## src/rtl/gc_arbiter.sv

```systemverilog
// gc_arbiter: global counter with single increment port, arbitrated among N_REQ requesters.
// Define GC_ARB_RR_EN for round-robin arbitration; otherwise fixed priority (lowest index wins).
module gc_arbiter #(
  parameter int N_REQ    = 4,
  parameter int GC_WIDTH = 16,
  localparam int IW      = (N_REQ > 1) ? $clog2(N_REQ) : 1
) (
  input  logic                clk,
  input  logic                rst,
  input  logic [N_REQ-1:0]    req_valid,
  output logic [N_REQ-1:0]    req_ready,
  input  logic                set_valid,
  input  logic [GC_WIDTH-1:0] set_value,
  output logic [GC_WIDTH-1:0] gc,
  output logic                running,
  output logic [IW-1:0]       grant_idx,
  output logic [31:0]         grant_count
);

  typedef enum logic {
    IDLE = 1'b0,
    RUN  = 1'b1
  } state_t;

  state_t state_q, state_d;

  logic [GC_WIDTH-1:0] gc_q;
  logic [IW-1:0]       idx_q;
  logic [31:0]         cnt_q;
  logic [IW-1:0]       win;
  logic                hit;
  logic                grant;

`ifdef GC_ARB_RR_EN
  logic [IW-1:0] ptr_q;
  logic [IW:0]   sum;

  // Scan p, p+1, ... wrapping at N_REQ; first asserted request wins.
  always_comb begin
    win = '0;
    hit = 1'b0;
    sum = '0;
    for (int i = 0; i < N_REQ; i++) begin
      sum = {1'b0, ptr_q} + (IW+1)'(i);
      if (sum >= (IW+1)'(N_REQ))
        sum = sum - (IW+1)'(N_REQ);
      if (!hit && req_valid[sum[IW-1:0]]) begin
        hit = 1'b1;
        win = sum[IW-1:0];
      end
    end
  end

  always_ff @(posedge clk) begin
    if (rst)
      ptr_q <= '0;
    else if (grant)
      ptr_q <= (win == IW'(N_REQ-1)) ? '0 : win + IW'(1);
  end
`else
  always_comb begin
    win = '0;
    hit = 1'b0;
    for (int i = 0; i < N_REQ; i++) begin
      if (!hit && req_valid[i]) begin
        hit = 1'b1;
        win = IW'(i);
      end
    end
  end
`endif

  always_comb begin
    req_ready = '0;
    if (state_q == RUN && !set_valid && hit)
      req_ready[win] = 1'b1;
  end

  assign grant = |req_ready;

  always_comb begin
    state_d = state_q;
    if (set_valid)
      state_d = RUN;
  end

  always_ff @(posedge clk) begin
    if (rst) begin
      state_q <= IDLE;
      gc_q    <= '0;
      idx_q   <= '0;
      cnt_q   <= '0;
    end else begin
      state_q <= state_d;
      if (set_valid) begin
        gc_q  <= set_value;
        cnt_q <= '0;
      end else if (grant) begin
        gc_q  <= gc_q + GC_WIDTH'(1);
        idx_q <= win;
        if (cnt_q != 32'hFFFF_FFFF)
          cnt_q <= cnt_q + 32'd1;
      end
    end
  end

  assign gc          = gc_q;
  assign running     = (state_q == RUN);
  assign grant_idx   = idx_q;
  assign grant_count = cnt_q;

endmodule

```

## config.mk

```make
export PLATFORM = asap7
export DESIGN_NAME = gc_arbiter
export DESIGN_NICKNAME = d
export VERILOG_FILES = /design/src/rtl/gc_arbiter.sv
export SDC_FILE = /design/constraint.sdc
export NUM_CORES = 1
export LEC_CHECK = 0
export BUFFER_PORTS_ARGS = -buffer_cell BUFx3_ASAP7_75t_R
export CAP_MARGIN = 20
export CORE_MARGIN = 1
export CORE_UTILIZATION = 53
export CORNER = TC
export CTS_BUF_LIST = BUFx8_ASAP7_75t_R
export DETAILED_ROUTE_END_ITERATION = 8
export GPL_ROUTABILITY_DRIVEN = 1
export PLACE_DENSITY = 0.83
export REMOVE_ABC_BUFFERS = 1
export SKIP_CTS_REPAIR_TIMING = 1
export SKIP_LAST_GASP = 1
export SYNTH_ARGS = -nofsm -noshare
export SYNTH_HDL_FRONTEND = slang
export SYNTH_SLANG_ARGS = --single-unit
```

## constraint.sdc

```tcl
# times in ps, capacitances in fF
create_clock -name clk -period 490 [get_ports clk]
set_input_delay 49 -clock clk [delete_from_list [all_inputs] [get_ports clk]]
set_output_delay 49 -clock clk [all_outputs]
set_load 3 [all_outputs]
```

==> metrics.csv, run 1 <==
metric;value;unit
syn-cell-area;44.1;um2
crit_path_max_incr_delay;111;ps
totalWireLength;963;um
startpoint_type;flop;
rr_endpoint;grant_count[5];
syn_to_final_growth;18.3;%
grt_start_max_net_pins;28;
worst_setup_path_startpoint;grant_count[0];
worst_pin_slew;193;ps
finalWeightedCongestion;0.567;
worst_hold_startpoint;rst;
layout.cells.most_common_list;78 x BUFx3, 59 x INVx1, 51 x DFFHQNx1, 28 x OR3x1, 23 x OR4x1;
synth_sequential_area_ratio;33.7;%
post-route-worst-setup-slack;92.1;ps
dpl_cell_area;51.2;um2
final.setup.tns;0;ps
finalSetupViolCount;0;
final_nets;456;
drive_gt1_share;33.4;%
cp.arrival;442;ps
ff2ff_path_depth;5;
irDropWorstVdd;2000;uV
fill_cells;448;
switching_power;0.0608;mW
ys.flop_type;DFFHQNx1;
std_cell_rows;33;
run_status;finished, final reports clean;
postSynthRegisterBits;51;
clkPwrFrac;31.9;%
ys.warnings.count;1;
num_vias;3676;
fin_area;52.2;um2
detail_route.drc_violations;0;
fmax;2510;MHz
clock_skew;3.07;ps
synthCells;369;
critical_path.n_buffers_inverters;0;
finalNonFillerCells;500;
multi_input_comb_area;25.1;um2
seq_power_share;54.4;%
antennaDiodeCount;0;
clkLatencyLatePin;49;ps
placedCellCount;492;
drt.antenna.violating_nets;0;
area_enclosed_by_the_die_boundary;124;um2
final_common_cell;BUFx3;
min_path_cells;2;
crit_chain;OR5x1 -> OR3x1 -> OR5x1 -> AO21x1 -> OA211x2;
grtUsagem2;20.5;%
final_min_period_over_clock_period;81.2;%
switching_share;25.5;%
power.leakage;49.2;nW
hold_slack;20.2;ps
power_density;4570;nW/um2
drt_iter0_markers;120;
floorplan.core_area;80.8;um2
worst_slew_margin_rel;39.7;%
rrSetupSlack;92;ps
wire_length_of_the_first_global_routing_pass;1530;um
tritoncts.num_buffers;5;
gr-usage-m4;2.84;%
pre_cts_ws;93.3;ps
max-cap-violations;0;
endpoint_kind;flop;
die_h;11.1;um
worstSetupPathType;reg -> reg;
via_per_inst;7.35;
grt.busiest_layer;M2;
internal_power;0.178;mW
h_tree_levels;2;
worst-path-max-fanout;20;
grt-ovfl-total;0;
clock_sinks;51;
timing.final.hold_violations;0;
holdPathEnd;gc[4];
number_of_iterations_in_the_first_detailed_routing_pass;4;
tritoncts;done;
wl_per_cell;1.93;um
floorplan.die.width;11.1;um
p_comb_share;13.6;%
timing.final.crit_period;398;ps
initial_core_utilization;54.6;%
path_clk_slew;19;ps
ioPinCount;78;
async_reset_ff_share;0;%
use_m3;19.2;%
ctsLongestPathBuffers;2;
dp_hpwl;717;um
crit_path_top_delay_cell;OR5x1;
cts-root-buf;BUFx8;
sequential_standard_cell_area;14.9;um2
worst_path_dominant_cell_family;simple AND/OR/NAND/NOR gates;
number_of_logic_stages_on_the_critical_path_including_buffering;5;
report.final.slew_viol_count;0;
grt_setup_unrepaired;false;
number_of_global_route_vias_before_repair;3432;
port-buffer-count;77;
worst_hold_path_type;in -> reg;
worstPathRequired;534;ps
crit_path_frequent_cell;OR5x1;
globalRouteTotalUtil;9.36;%
postSynthAreaPerCell;0.120;um2
worst_r2r_startpoint;grant_count[0];
count_of_distinct_cell_types_in_the_synthesized_netlist;29;
## cell families (layout without fill, tap and decap cells)
logic type / after synthesis / count (layout) / share of synthesized area, %
AO/OA/AOI/OAI: 90 / 90 / 23.7
XOR/XNOR: 5 / 5 / 1.82
buffers and inverters: 78 / 143 / 9.48
flip-flops: 51 / 51 / 33.7
AND/OR/NAND/NOR: 145 / 145 / 31.3
## registers in the layout (all words and copies together) (netlist names)
register     count
running          1
gc              16
grant_idx        2
grant_count     32
## Yosys cell counts (6+ instances only)
cell type   n  area [um2]
OR4x1      23        2.35
AND3x1     16        1.40
NAND2x1    10       0.875
OAI21x1    10        1.17
AOI211x1    9        1.57
NOR3x1      6       0.962
OR3x1      28        2.45
AO21x1     19        1.66
DFFHQNx1   51        14.9
NOR2x1     22        1.92
INVx1      57        2.49
AOI21x1     9        1.05
AND2x2     14        1.22
BUFx2      18        1.31
OR2x2       8       0.700
AND4x1     12        1.22
OA211x2    14        1.63
OA21x2     19        1.94
## metal layers
metal  wire [um]  part of all wire [%]
M2           345                    36
M3           468                    49
M4           102                    11
M5            46                   4.8
M6             0                     0
M7             0                     0
## worst max path at each step
stage	endpoint	slack [ps]
global route	grant_count[5]	81
global placement	grant_count[28]	98
finish	grant_count[5]	92
detailed placement	grant_count[28]	93
floorplan	grant_count[28]	122
CTS	grant_count[5]	95
## power by group through the flow
stage	Sequential [mW]	Clock, mW	Combinational (mW)
floorplan	0.134	0	0.0199
global placement	0.134	0	0.0323
detailed placement	0.135	0	0.0325
CTS	0.130	0.0767	0.0326
global route	0.130	0.0803	0.0339
finish	0.130	0.0762	0.0326
## stage by stage
| stage | power, mW | util, % |
|---|---|---|
| global placement | 0.167 | 63.3 |
| floorplan | 0.154 | - |
| finish | 0.239 | 64.6 |
| CTS | 0.239 | 64.6 |
| detailed placement | 0.167 | 63.3 |
| global route | 0.244 | 64.6 |
## area by class of cell
type | count | share of cell area, %
flip-flops and latches | 51 | 28.5
clock buffers | 5 | 1.68
well taps | 66 | 3.69
inverters | 57 | 4.77
multi-input cells | 240 | 48.0
clock inverters | 3 | 0.279
repair buffers | 78 | 13.1
Note: power is estimated with default switching activity, not from simulation.
==> run 2: changes to the inputs <==
CORE_UTILIZATION = 51   (was 53)
PLACE_DENSITY = 0.84   (was 0.83)
clock period = 320 ps   (was 490 ps; I/O delays follow)
==> run 2 against run 1 <==
Net effect:
- the run now ends with negative hold slack unresolved
- final cell count up 8.2%
- via count up 2.1%
- first-iteration DRC count down 27%
- critical path depth up 1
- clock-buffer cell count unchanged
- critical path type unchanged
==> metrics.csv, run 2 (same netlist as run 1, synthesis figures left out) <==
metric;value;unit
timing.final.crit_period;317;ps
hold_slack;-0.596;ps
dr.max_layer_used;M5;
drive_gt1_share;39.3;%
wl_m2;326;um
irDropWorstVdd;2870;uV
tritoncts.num_buffers;5;
post-route-worst-setup-slack;2.98;ps
report.final.slew_viol_count;0;
finalWeightedCongestion;0.539;
endpoint_kind;flop;
clock_skew;3.35;ps
grt_start_max_net_pins;27;
num_vias;3752;
switching_share;26.0;%
antennaDiodeCount;0;
power.total;0.375;mW
tritoncts;done;
timing.final.hold_violations;1;
worst_pin_slew;96.7;ps
initial_core_utilization;52.1;%
worst_slew_margin_rel;69.8;%
power_density;6720;nW/um2
grt_setup_unrepaired;false;
worstPathRequired;365;ps
placedCellCount;533;
layout.cells.most_common_list;117 x BUFx3, 57 x INVx1, 51 x DFFHQNx1, 28 x OR3x1, 23 x OR4x1;
cp.arrival;362;ps
h_tree_levels;2;
clkLatencyLatePin;50;ps
violations_in_the_final_reports;negative hold slack;
final_min_period_over_clock_period;99.1;%
finalNonFillerCells;541;
drt.antenna.violating_nets;0;
port-buffer-count;77;
clkPwrFrac;32.7;%
detail_route.drc_violations;0;
final.setup.tns;0;ps
grt-ovfl-total;0;
floorplan.die.width;11.3;um
max-cap-violations;0;
number_of_flip_flops_under_the_largest_register_name;32;
worst-path-max-fanout;11;
dp_hpwl;772;um
clock_sinks;51;
number_of_iterations_in_the_first_detailed_routing_pass;4;
m4_wirelength;106;um
rrSetupSlack;3;ps
ioPinCount;78;
syn_to_final_growth;26.4;%
switching_power;0.0976;mW
die_h;11.3;um
wl_per_cell;1.80;um
std_cell_rows;34;
cts-root-buf;BUFx8;
startpoint_type;flop;
finalSetupViolCount;0;
worstSetupPathType;reg -> reg;
ctsLongestPathBuffers;2;
fill_cells;451;
area_enclosed_by_the_die_boundary;128;um2
path_clk_slew;21;ps
p_comb_share;14.6;%
pre_cts_ws;9.14;ps
wire_length_of_the_first_global_routing_pass;1600;um
m3_wirelength;504;um
floorplan.core_area;84.8;um2
dpl_cell_area;54.7;um2
final_nets;495;
drt_iter0_markers;88;
internal_power;0.277;mW
fmax;3150;MHz
run_status;complete, but fails checks;
fin_area;55.8;um2
via_per_inst;6.94;
final_core_utilization;65.8;%
globalRouteTotalUtil;9.56;%
final_common_cell;BUFx3;
worst_hold_path_type;in -> reg;
seq_power_share;52.7;%
totalWireLength;974;um
power.leakage;56.7;nW
number_of_global_route_vias_before_repair;3723;
==> run 2: cell types whose count changed in the layout (fill, tap and decap cells not counted) <==
cell / delta
INVx3: +1
INVx1: -2
BUFx3: +39
INVx5: +1
==> run 2: final cells by class <==
class / instances / area (um2) / area share, %
multi-input cells: 240 / 25.1 / 45.0
flip-flops and latches: 51 / 14.9 / 26.7
repair buffers: 117 / 10.2 / 18.3
inverters: 57 / 2.49 / 4.47
well taps: 68 / 1.98 / 3.55
clock buffers: 5 / 0.875 / 1.57
clock inverters: 3 / 0.233 / 0.418
==> run 2: worst max-delay path: stages, from the launching register on <==
cell and delay [ps]:
DFFHQNx1 59, OR4x1 51, OR4x1 51, OR5x1 56, BUFx3 31, AO21x1 26
OA211x2 34
==> run 2: final timing paths <==
check | start | endpoint | depth (start not counted)
setup / recovery | grant_count[13] | grant_count[3] | 6
hold / removal | rst | gc[4] | 2
setup reg to reg | grant_count[13] | grant_count[3] | 6
hold reg to reg | grant_count[31] | grant_count[31] | 1
==> run 2: metal layers <==
| metal | up-vias | global-route usage (%) |
|---|---|---|
| M1 | 1502 | - |
| M2 | 1964 | 19.2 |
| M3 | 244 | 21.0 |
| M4 | 42 | 3.73 |
| M5 | 0 | 2.43 |
| M6 | 0 | 0 |
| M7 | - | 0 |
==> run 2: power groups by stage <==
stage	registers, mW	logic, mW	clock network, mW
after detailed placement	0.205	0.0546	0
final	0.198	0.0546	0.123
after global placement	0.205	0.0539	0
after floorplan	0.205	0.0305	0
after global routing	0.198	0.0569	0.129
after CTS	0.198	0.0548	0.124
==> run 3: changes to the inputs <==
CORE_UTILIZATION = 49   (was 51)
PLACE_DENSITY = 0.74   (was 0.84)
==> run 3 against run 2 <==
Net effect:
- wire length increased by 3.9%
- clock skew decreased by 0.29 ps
- final cell count is 0.37% higher
- critical path type unchanged
- worst hold slack improved by 4.4 ps
- critical path depth stayed put
- largest power group unchanged
- the flow now finishes without violations
- via count grew 1.6%
==> metrics.csv, run 3 (same netlist as run 1, synthesis figures left out) <==
metric;value;unit
max-cap-violations;0;
ff2ff_path_depth;6;
number_of_global_route_vias_before_repair;3616;
worstPathRequired;364;ps
die_h;11.5;um
run_status;finished, final reports clean;
wire_length_of_the_first_global_routing_pass;1660;um
finalWeightedCongestion;0.552;
clkLatencyLatePin;50;ps
dp_hpwl;787;um
clock_sinks;51;
h_tree_levels;2;
grt_start_max_net_pins;25;
grtUsagem2;21.9;%
globalRouteTotalUtil;9.49;%
port-buffer-count;77;
ctsLongestPathBuffers;2;
power_density;6580;nW/um2
floorplan.die.width;11.5;um
timing.final.hold_violations;0;
std_cell_rows;34;
rrSetupSlack;6;ps
hold_slack;3.77;ps
initial_core_utilization;50.9;%
final_common_cell;BUFx3;
tritoncts;done;
use_m3;19.0;%
worst-path-max-fanout;14;
drive_gt1_share;39.2;%
wl_per_cell;1.86;um
endpoint_kind;flop;
ioPinCount;78;
power.leakage;57.7;nW
worst_pin_slew;103;ps
grt-ovfl-total;0;
path_clk_slew;19;ps
finalSetupViolCount;0;
report.final.slew_viol_count;0;
syn_to_final_growth;26.9;%
irDropWorstVdd;2300;uV
via_per_inst;7.02;
number_of_iterations_in_the_first_detailed_routing_pass;4;
fmax;3190;MHz
area_enclosed_by_the_die_boundary;132;um2
antennaDiodeCount;0;
worstSetupPathType;reg -> reg;
final_nets;497;
tritoncts.num_buffers;5;
cts-root-buf;BUFx8;
drt.antenna.violating_nets;0;
num_vias;3812;
detail_route.drc_violations;0;
min_path_cells;2;
final_min_period_over_clock_period;98.1;%
floorplan.core_area;86.8;um2
worst_slew_margin_rel;67.7;%
grt_setup_unrepaired;false;
grt.busiest_layer;M2;
gr-usage-m4;2.25;%
totalWireLength;1010;um
cp.arrival;358;ps
worst_hold_path_type;in -> reg;
startpoint_type;flop;
number_of_flip_flops_under_the_largest_register_name;32;
drt_iter0_markers;61;
layout.cells.most_common_list;116 x BUFx3, 59 x INVx1, 51 x DFFHQNx1, 28 x OR3x1, 23 x OR4x1;
timing.final.crit_period;314;ps
final.setup.tns;0;ps
clock_skew;3.06;ps
## run 3: cell types whose count changed in the layout (fill, tap and decap cells not counted), sizes merged
cell,delta
BUF,+2
## run 3: report_power, final
group | internal (mW) | switching, mW | total, mW
Clock | 0.0555 | 0.0612 | 0.117
Sequential | 0.193 | 0.00500 | 0.198
Combinational | 0.0262 | 0.0275 | 0.0538
## run 3: critical path, cell delays in order (launching register included)
cell and delay (ps):
DFFHQNx1 58, OR5x1 62, OR3x1 38, OR5x1 52
BUFx3 34, AO21x1 28, OA211x2 34
## run 3: area by class of cell
| class | count | area (um2) |
|---|---|---|
| Clock buffer | 5 | 0.875 |
| Clock inverter | 3 | 0.146 |
| Fill cell | 498 | 30.7 |
| Inverter | 57 | 2.49 |
| Multi-Input combinational cell | 240 | 25.1 |
| Sequential cell | 51 | 14.9 |
| Tap cell | 68 | 1.98 |
| Timing Repair Buffer | 119 | 10.6 |
## run 3: through the flow
| step | power [mW] | instance area [um2] | cells | utilization, % | setup WS, ps |
|---|---|---|---|---|---|
| after floorplan | 0.236 | 42.5 | 348 | - | -48.2 |
| after global routing | 0.378 | 56.0 | 543 | 64.6 | 0.868 |
| final | 0.369 | 56.0 | 543 | 64.6 | 6.18 |
| after global placement | 0.259 | 55.0 | 535 | 63.4 | 17.4 |
| after detailed placement | 0.259 | 55.0 | 535 | 63.4 | 12.8 |
| after CTS | 0.370 | 56.0 | 543 | 64.6 | 8.09 |
## run 3: routing by layer
layer	part of all wire, %	wire length [um]
M2	39	393
M3	47	479
M4	9.1	92
M5	4.6	47
M6	0	0
M7	0	0
## run 3: final timing paths
check                                      from              end
worst min-delay path                        rst            gc[4]
worst max-delay path             grant_count[3]   grant_count[1]
worst min register to register  grant_count[31]  grant_count[31]
worst max register to register   grant_count[3]   grant_count[1]
